<file path="config.mk">
export PLATFORM = ihp-sg13g2
export DESIGN_NAME = patrol_controller
export DESIGN_NICKNAME = d
export VERILOG_FILES = /design/src/rtl/patrol_controller.sv
export SDC_FILE = /design/constraint.sdc
export NUM_CORES = 1
export LEC_CHECK = 0
export BUFFER_PORTS_ARGS = -buffer_cell sg13g2_buf_2
export CAP_MARGIN = 20
export CORE_MARGIN = 24
export CORE_UTILIZATION = 30
export DETAILED_ROUTE_END_ITERATION = 16
export GPL_ROUTABILITY_DRIVEN = 0
export GPL_TIMING_DRIVEN = 0
export SLEW_MARGIN = 25
export SYNTH_ARGS = -nofsm -noshare
export SYNTH_HDL_FRONTEND = slang
export SYNTH_SLANG_ARGS = --single-unit
</file>
<file path="constraint.sdc">
create_clock -name clk -period 1.53 [get_ports clk]
set_clock_uncertainty 0.15 [all_clocks]
set_input_delay 0.459 -clock clk [delete_from_list [all_inputs] [get_ports clk]]
set_output_delay 0.459 -clock clk [all_outputs]
set_load 0.02 [all_outputs]
</file>
<file path="src/rtl/patrol_controller.sv">
// Patrol controller: sweeps a pan mechanism between 0 and POS_MAX with a
// fixed step cadence, accepts manual left/right requests, and raises an
// alarm on intrusion that holds for ALARM_HOLD cycles after the sensor clears.
//
// Step pulses: l_out / r_out are one-cycle, mutually exclusive pulses that
// the movement block consumes unconditionally (no back-pressure). pos is
// updated on the same edge that raises the pulse, so pos always reflects
// the pulse currently visible.
module patrol_controller #(
    parameter int POS_MAX    = 7,
    parameter int STEP_GAP   = 4,
    parameter int ALARM_HOLD = 8
) (
    input  logic                         clk,
    input  logic                         reset,
    input  logic                         en,
    input  logic                         a,
    input  logic                         l_req,
    input  logic                         r_req,
    output logic                         l_out,
    output logic                         r_out,
    output logic                         y,
    output logic [$clog2(POS_MAX+1)-1:0] pos,
    output logic [1:0]                   state
);

    localparam int PW = $clog2(POS_MAX + 1);
    localparam int GW = (STEP_GAP > 1) ? $clog2(STEP_GAP) : 1;
    localparam int HW = (ALARM_HOLD > 1) ? $clog2(ALARM_HOLD) : 1;

    localparam logic [PW-1:0] POS_TOP   = PW'(POS_MAX);
    localparam logic [GW-1:0] GAP_LAST  = GW'(STEP_GAP - 1);
    localparam logic [HW-1:0] HOLD_LOAD = HW'(ALARM_HOLD - 1);

    typedef enum logic [1:0] {
        IDLE  = 2'b00,
        SWEEP = 2'b01,
        ALARM = 2'b10,
        COOL  = 2'b11
    } state_t;

    state_t          state_q, state_d;
    logic [PW-1:0]   pos_d;
    logic            dir_q, dir_d;      // auto-sweep direction: 0 = right, 1 = left
    logic [GW-1:0]   gap_q, gap_d;
    logic [HW-1:0]   hold_q, hold_d;
    logic            l_d, r_d, y_d;
    logic            manual;
    logic            go_left;

    // The state encoding is the externally visible state code.
    assign state = state_q;

    // Manual request wins only when exactly one side is asked for.
    assign manual  = l_req ^ r_req;
    assign go_left = manual ? l_req : dir_q;

    // State and datapath registers; every output comes straight from here.
    always_ff @(posedge clk or posedge reset) begin
        if (reset) begin
            state_q <= IDLE;
            pos     <= '0;
            dir_q   <= 1'b0;
            gap_q   <= '0;
            hold_q  <= '0;
            l_out   <= 1'b0;
            r_out   <= 1'b0;
            y       <= 1'b0;
        end else begin
            state_q <= state_d;
            pos     <= pos_d;
            dir_q   <= dir_d;
            gap_q   <= gap_d;
            hold_q  <= hold_d;
            l_out   <= l_d;
            r_out   <= r_d;
            y       <= y_d;
        end
    end

    // Next-state, step scheduling and alarm hold logic.
    always_comb begin
        state_d = state_q;
        pos_d   = pos;
        dir_d   = dir_q;
        gap_d   = gap_q;
        hold_d  = hold_q;
        l_d     = 1'b0;
        r_d     = 1'b0;

        case (state_q)
            IDLE: begin
                gap_d = '0;
                if (a) begin
                    state_d = ALARM;
                end else if (en) begin
                    state_d = SWEEP;
                end
            end

            SWEEP: begin
                if (a) begin
                    // Intrusion beats any step slot on the same edge.
                    state_d = ALARM;
                    gap_d   = '0;
                end else if (!en) begin
                    state_d = IDLE;
                    gap_d   = '0;
                end else if (gap_q != GAP_LAST) begin
                    gap_d = gap_q + 1'b1;
                end else begin
                    gap_d = '0;
                    if (go_left) begin
                        if (pos != '0) begin
                            pos_d = pos - 1'b1;
                            l_d   = 1'b1;
                            if (!manual && pos == PW'(1)) begin
                                dir_d = 1'b0;
                            end
                        end else if (!manual) begin
                            // Auto sweep blocked at the low end turns around.
                            dir_d = 1'b0;
                        end
                    end else begin
                        if (pos != POS_TOP) begin
                            pos_d = pos + 1'b1;
                            r_d   = 1'b1;
                            if (!manual && pos == POS_TOP - 1'b1) begin
                                dir_d = 1'b1;
                            end
                        end else if (!manual) begin
                            // Auto sweep blocked at the high end turns around.
                            dir_d = 1'b1;
                        end
                    end
                end
            end

            ALARM: begin
                gap_d = '0;
                if (!a) begin
                    state_d = COOL;
                    hold_d  = HOLD_LOAD;
                end
            end

            COOL: begin
                gap_d = '0;
                if (a) begin
                    state_d = ALARM;
                end else if (hold_q == '0) begin
                    state_d = en ? SWEEP : IDLE;
                end else begin
                    hold_d = hold_q - 1'b1;
                end
            end

            default: begin
                state_d = IDLE;
            end
        endcase

        y_d = (state_d == ALARM) || (state_d == COOL);
    end

endmodule
</file>
Yosys cells after proc, flatten, opt, wreduce, memory -nomap -nowiden
Cells that the tools add are included.

Bits of input ports: 6. Logic and storage cells: 85. Register bits: 14. RAM bits: 0. Bits in latches: 0. Output and inout bits: 8. Memories kept: 0. Bits in read-only memories: 0.

Multiply operators: 0. Eq/ne operators: 17. Order comparisons: 0. Add/sub/neg operators: 4. Div/mod/pow operators: 0. Multiplexer cells: 40. Bitwise logic cells: 3. Reductions and logical operators: 13. Shifts and indexed selects: 0.

Operators by type and width (number): 2-to-1 mux 1 bit (21); 2-to-1 mux 2 bit (10); 2-to-1 mux 3 bit (6); != test 3 x 2 -> 1 bit (second input constant) (3); == test 2 bit (second input constant) (4); != test 2 bit (second input constant) (4); case mux 2 bit (4 select lines) (1); AND reduction 8 bit (1); case mux 3 bit (2 select lines) (1); AND reduction 6 bit (1); subtractor 3 x 1 -> 3 bit (second input constant) (2); case mux 2 bit (2 select lines) (1); AND reduction 4 bit (1); nonzero test 2 bit (2); adder 3 x 1 -> 3 bit (second input constant) (1); == test 3 x 1 -> 1 bit (second input constant) (1); == test 3 bit (second input constant) (1); logical NOT 3 bit (1); != test 3 x 1 -> 1 bit (second input constant) (1); != test 3 bit (second input constant) (1); nonzero test 3 bit (1); OR reduction 3 bit (1); adder 2 x 1 -> 2 bit (second input constant) (1); == test 2 x 1 -> 1 bit (second input constant) (1); other kinds (7) (9).

Logic depth before layout (Yosys ltp)
Gate-level depths: netlist of the first run.

Depth after elaboration: 7. Depth in mapped cells: 6. Mapped depth without buffers: 5.

Worst setup path after synthesis of the first run
No wires, ideal clock.

Path type: input port to flip-flop. Start: input port l_req. End: register pos[1]. Stages on the path: 5. Arrival: 1.048 ns. Data required time: 1.257 ns. Library setup time: 0.123 ns. Path slack: 0.209 ns. Buffers on the path: 0. Cell sequence: nand2b_1 a21oi_2 mux2_1 o21ai_1 o21ai_1.

Cells in the longest elaborated chain, start to end: 4. Elaborated cells between the ends (all ways): 6. Those cells by class: eq/ne (1); mux (2); bitwise (1); reduce/logical (2).

Ends and longest elaborated chain: start: declaration (RTL line 18) `input logic l_req,`; XOR 1 bit (RTL line 55) `assign manual = l_req ^ r_req;`; 2-to-1 mux 1 bit (*) (RTL line 56) `assign go_left = manual ? l_req : dir_q;`; != test 2 x 1 -> 1 bit (no source line) or nonzero test 2 bit (tied branches); AND reduction 6 bit (no source line); end signal: assignment (RTL line 71) `pos <= pos_d;`; end: declaration (RTL line 23) `output logic [$clog2(POS_MAX+1)-1:0] pos,`.

Mark *: on every way between the ends. The rest lies on a longest branch, timed or not. A chain may end at the register's enable or synchronous reset.

Final worst setup path of the first run
Start: input port l_req. End: register pos[0].

Same word-level chain as after synthesis.

==> out/results.ini, run 1 <==
[synth]
synth-main-ff-cell=dfrbpq_1
syn_nets=89
ys_types=25
syn_avg_cell_area_um2=15.9
synth.cell_area_um2=1320
yosysWarnings=1
yosysSeqAreaShare=0.482
synthCells=83
ys_ff_latch=13

[layout]
stdcell_count=106
syn2layout_area_growth_pct=14.7
multi_input_area_um2=577
final_net_count=113
fillers=270
layout-drive-gt1-share=0.217
post-route-util=0.378
register_area_um2=637
final_area_um2=1520
antenna_cells=0

[floorplan]
die-area_um2=13100
io_pins=14
die_w_um=114
die_h_um=114
start_util=0.330
core_region_area_um2=4010
num_rows=16
tap_cells=0

[setup_path]
r2r-end=dir_q$_DFFE_PP0P_
cpMaxStageDelayCell=buf_1
cp_cell_sequence=buf_2 -> nand2b_1 -> a21oi_2 -> buf_1 -> nand2b_1 -> o21ai_1 -> a221oi_1
crit_family=compound AO/OA/AOI/OAI gates
crit_required_ns=1.41
arrival_ns=1.27
r2r_setup_slack_ns=0.34
reg2reg_depth=7
cp-start-kind=input port
path_depth=7
cp_max_fo=8
worstSetupPathType=input port to flip-flop
crit_path_end_kind=flip-flop
slowest_delay_ns=0.18
timing.rr.start=pos[1]$_DFFE_PP0P_
path_buf_inv=2
crit_top_cell=nand2b_1

[worst_hold_path]
timing.hold.worst_path_depth=1
min_path_type=flip-flop to flip-flop
min_to=gap_q[0]$_DFF_PP0_
hp-start=gap_q[0]$_DFF_PP0_

[timing]
fmax_ghz=0.723
finalSetupViolCount=0
finalHoldViolCount=0
slew_headroom=0.909
period_share=0.904
drv_fanout=0
setup_slack_ns=0.147
tightest_slew_ns=0.229
grt_setup_unrepaired=no
finalMaxSlewViolations=0
fin_crit_ns=1.38

[power_and_ir_drop]
cellPowerDensity_nw_per_um2=462
p_leak_nw=160
total_power_uw=699
p_sw_uw=134
power_frac_comb=0.107
switching_share=0.192
seqPwrFrac=0.731
p_int_uw=565
pwr-share-clk=0.162
vdd_drop_max_mv=1.43

[cts]
cts_resized=0
cts_hold_buf=0
numCtsBuffers=3
clk-insertion-delay-late_ns=0.18
postCtsSetupBuffers=0
cts_tree=done
cts_root_buf=buf_2
htreeDepth=1
cts_sinks=13
clock_path_buffers=2
clk_pin_slew_ns=0.07

[detailed_routing]
vias=612
dr_wl_metal3_um=905
drc=0
drtIter0Drc=39
wirelength_um=2220
viasPerCell=5.77
route.detailed.wl_per_inst_um=20.9
drtPass1Iterations=3
wl_metal4_um=3
wl_metal2_um=1310
highest_layer=Metal4
ant_nets=0

[placed_design]
pre_cts_ws_ns=-0.0227
dp_hpwl_um=1710
io_buffers=13
postPlaceCellArea_um2=1480
dpl.cell_count=102

[run]
cap_violations=0

[grt]
track_usage=0.0259
grt_pass1_vias=611
grt_antenna_before_repair=0
grt_pass1_wl_um=3640
grt_max_degree=9
grt_overflow=0

[status]
outcome=completed

cell usage after synthesis (2+ instances only):
| cell type | number | area, um2 |
|---|---|---|
| o21ai_1 | 15 | 136 |
| dfrbpq_1 | 13 | 637 |
| nand2b_1 | 9 | 81.6 |
| inv_1 | 7 | 38.1 |
| nor2_1 | 5 | 36.3 |
| a21oi_1 | 4 | 36.3 |
| nor3_1 | 4 | 36.3 |
| nand2_1 | 3 | 21.8 |
| nand3_1 | 3 | 27.2 |
| and3_1 | 2 | 25.4 |
| buf_8 | 2 | 47.2 |
| nor2b_2 | 2 | 25.4 |
| or2_1 | 2 | 18.1 |
worst register-to-register path, delay by kind of cell, from the launching register on:
kind / cells / stage delay (ns)
AND/OR/NAND/NOR: 3 / 0.30
buffers and inverters: 2 / 0.25
AO/OA/AOI/OAI: 2 / 0.18
flip-flops: 1 / 0.21
power groups by stage:
stage | clock [mW] | sequential, mW | combinational, mW
floorplan | 0 | 0.516 | 0.0513
global placement | 0 | 0.520 | 0.0693
detailed placement | 0 | 0.521 | 0.0731
CTS | 0.119 | 0.512 | 0.0745
global route | 0.132 | 0.514 | 0.0839
finish | 0.113 | 0.512 | 0.0745
cell families (layout without fill, tap and decap cells):
kind of cell           count (synthesis)  in the layout  share of synthesized area
AO/OA/AOI/OAI                         22             22                      0.161
XOR/XNOR                               1              1                     0.0110
AND/OR/NAND/NOR                       35             35                      0.251
flip-flops                            13             13                      0.482
buffers and inverters                 11             34                     0.0810
multiplexers                           1              1                     0.0137
worst max-delay path by stage:
stage | from | end | slack, ns
4_1_cts | l_req | pos[0]$_DFFE_PP0P_ | 0.17
3_5_place_dp | l_req | pos[1]$_DFFE_PP0P_ | -0.02
3_3_place_gp | l_req | pos[1]$_DFFE_PP0P_ | 0.06
6_report | l_req | pos[0]$_DFFE_PP0P_ | 0.15
5_1_grt | l_req | pos[0]$_DFFE_PP0P_ | 0.08
2_1_floorplan | l_req | pos[1]$_DFFE_PP0P_ | 0.21
cell type report:
type	instances	area share
clock buffer	3	0.0180
clock inverter	1	0.00359
inverter	7	0.0251
buffer	4	0.0455
sequential	13	0.420
multi-input combinational	59	0.381
timing repair buffer	19	0.107
flip-flops by register name, summed over array words and instances, names as in the netlist:
name	count
hold_q	3
pos	3
gap_q	2
state	2
dir_q	1
l_out	1
r_out	1
cell usage in the layout (no fill, tap or decap), types with 2 or more instances in the layout:
| cell type | n |
|---|---|
| buf_2 | 16 |
| o21ai_1 | 15 |
| dfrbpq_1 | 13 |
| nand2b_1 | 9 |
| inv_1 | 8 |
| buf_1 | 7 |
| nor2_1 | 5 |
| nor3_1 | 4 |
| a21oi_1 | 4 |
| nand2_1 | 3 |
| nand3_1 | 3 |
| buf_8 | 2 |
| nor2b_2 | 2 |
| or2_1 | 2 |
| and3_1 | 2 |
metrics by stage:
stage	hold slack, ns	TNS (ns)
finish	0.156	0
global placement	0.134	0
CTS	0.161	0
global route	0.190	0
detailed placement	0.138	-0.0227
floorplan	0.115	0
metal layers:
layer / global-route usage / vias to the layer above
Metal3: 0.0347 / 2
Metal5: 0 / -
Metal4: 0 / 0
Metal2: 0.0735 / 268
Metal1: - / 342
Power figures use the tool's default switching activity.
==> inputs of run 2 (changes only) <==
CTS_BUF_LIST = sg13g2_buf_8   (was unset)
==> out/results.ini, run 2 (synthesis results as in run 1) <==
[worst_hold_path]
min_path_type=flip-flop to flip-flop
hp-start=gap_q[0]$_DFF_PP0_

[floorplan]
die_h_um=114
tap_cells=0
num_rows=16
start_util=0.330
die-area_um2=13100
io_pins=14
die_w_um=114
core_region_area_um2=4010

[setup_path]
r2r_setup_slack_ns=0.35
crit_top_cell=o21ai_1
cp-start-kind=input port
arrival_ns=1.29
worstSetupPathType=input port to flip-flop
crit_path_end_kind=flip-flop
timing.rr.start=pos[1]$_DFFE_PP0P_
crit_start=l_req
reg2reg_depth=7
crit_required_ns=1.39
slowest_delay_ns=0.19
crit_path_end=pos[1]$_DFFE_PP0P_
cp_cell_sequence=buf_2 -> nand2b_1 -> a21oi_2 -> buf_1 -> mux2_1 -> o21ai_1 -> o21ai_1
r2r-end=dir_q$_DFFE_PP0P_
cpMaxStageDelayCell=mux2_1
cp_max_fo=8

[layout]
register_area_um2=637
multi_input_area_um2=577
antenna_cells=0
syn2layout_area_growth_pct=18.0
final_net_count=113
fillers=267
final_cell_mix=o21ai_1 (15), dfrbpq_1 (13), buf_2 (13)
final_common_cell=o21ai_1
layout-drive-gt1-share=0.217
largest_registers=hold_q x3, pos x3

[grt]
grt_pass1_vias=606
grt_max_degree=9
grt_antenna_before_repair=0
track_usage=0.0251
grt_pass1_wl_um=3560
grt_overflow=0

[timing]
tightest_slew_ns=0.230
period_share=0.938
finalMaxSlewViolations=0
finalHoldViolCount=0
slew_headroom=0.908
setup_slack_ns=0.0948
drv_fanout=0
fin_crit_ns=1.44
grt_setup_unrepaired=no
fmax_ghz=0.697
finalSetupViolCount=0

[status]
outcome=completed

[power_and_ir_drop]
pwr-share-clk=0.278
total_power_uw=817
switching_share=0.173
power_frac_comb=0.090
vdd_drop_max_mv=1.21
p_int_uw=676
p_sw_uw=141
p_leak_nw=159
cellPowerDensity_nw_per_um2=524
seqPwrFrac=0.632

[detailed_routing]
drtIter0Drc=30
viasPerCell=5.83
route.detailed.wl_per_inst_um=20.7
wirelength_um=2190
wl_metal2_um=1310
dr_wl_metal3_um=877
drtPass1Iterations=3
wl_metal4_um=4
drc=0
ant_nets=0
vias=618

[placed_design]
io_buffers=13
pre_cts_ws_ns=-0.0227
dp_hpwl_um=1710

[cts]
cts_root_buf=buf_8
numCtsBuffers=3
cts_resized=0
cts_sinks=13
clock_path_buffers=2
htreeDepth=1
clk-insertion-delay-late_ns=0.13
postCtsSetupBuffers=0
clk_pin_slew_ns=0.03
cts_hold_buf=0
cts_tree=done

[run]
cap_violations=0

run 2: changes by cell type in the layout (fill, tap and decap cells not counted):
cell   before  now
buf_2      16   13
buf_8       2    5
run 2: routing by layer:
| layer | vias to the layer above | GRT usage | part of all wire |
|---|---|---|---|
| Metal5 | - | 0 | 0 |
| Metal4 | 0 | 0 | 0.0018 |
| Metal3 | 4 | 0.0339 | 0.40 |
| Metal2 | 268 | 0.0713 | 0.60 |
| Metal1 | 346 | - | - |
run 2: area by class of cell:
cell class | instances | share of cell area
Timing Repair Buffer | 19 | 0.104
Inverter | 7 | 0.0244
Buffer | 4 | 0.0442
Clock inverter | 1 | 0.00349
Sequential cell | 13 | 0.409
Clock buffer | 3 | 0.0454
Multi-Input combinational cell | 59 | 0.370
run 2: worst max-delay path, delay by kind of cell:
kind,cells,cell delay (ns)
buffers and inverters,2,0.25
and+or+nand+nor,1,0.12
AOI/OAI and AO/OA,3,0.28
muxes,1,0.19
run 2: worst min-delay path by stage:
stage	end	slack [ns]	cells after the start
floorplan	gap_q[0]$_DFF_PP0_	0.11	1
finish	gap_q[0]$_DFF_PP0_	0.14	1
global placement	gap_q[0]$_DFF_PP0_	0.13	1
global route	dir_q$_DFFE_PP0P_	0.17	2
detailed placement	gap_q[0]$_DFF_PP0_	0.14	1
CTS	gap_q[0]$_DFF_PP0_	0.15	1
run 2: stage by stage:
stage	instances	TNS (ns)	utilization	instance area [um2]	hold WS, ns
2_1_floorplan	83	0	-	1320	0.115
4_1_cts	106	0	0.389	1560	0.147
6_report	106	0	0.389	1560	0.143
3_5_place_dp	102	-0.0227	0.370	1480	0.138
5_1_grt	106	0	0.389	1560	0.175
3_3_place_gp	96	0	0.359	1440	0.134
run 2: power groups by stage:
stage	Clock [mW]	Combinational, mW	Sequential (mW)
floorplan	0	0.0513	0.516
global placement	0	0.0693	0.520
detailed placement	0	0.0731	0.521
CTS	0.234	0.0737	0.517
global route	0.245	0.0831	0.522
finish	0.227	0.0733	0.516
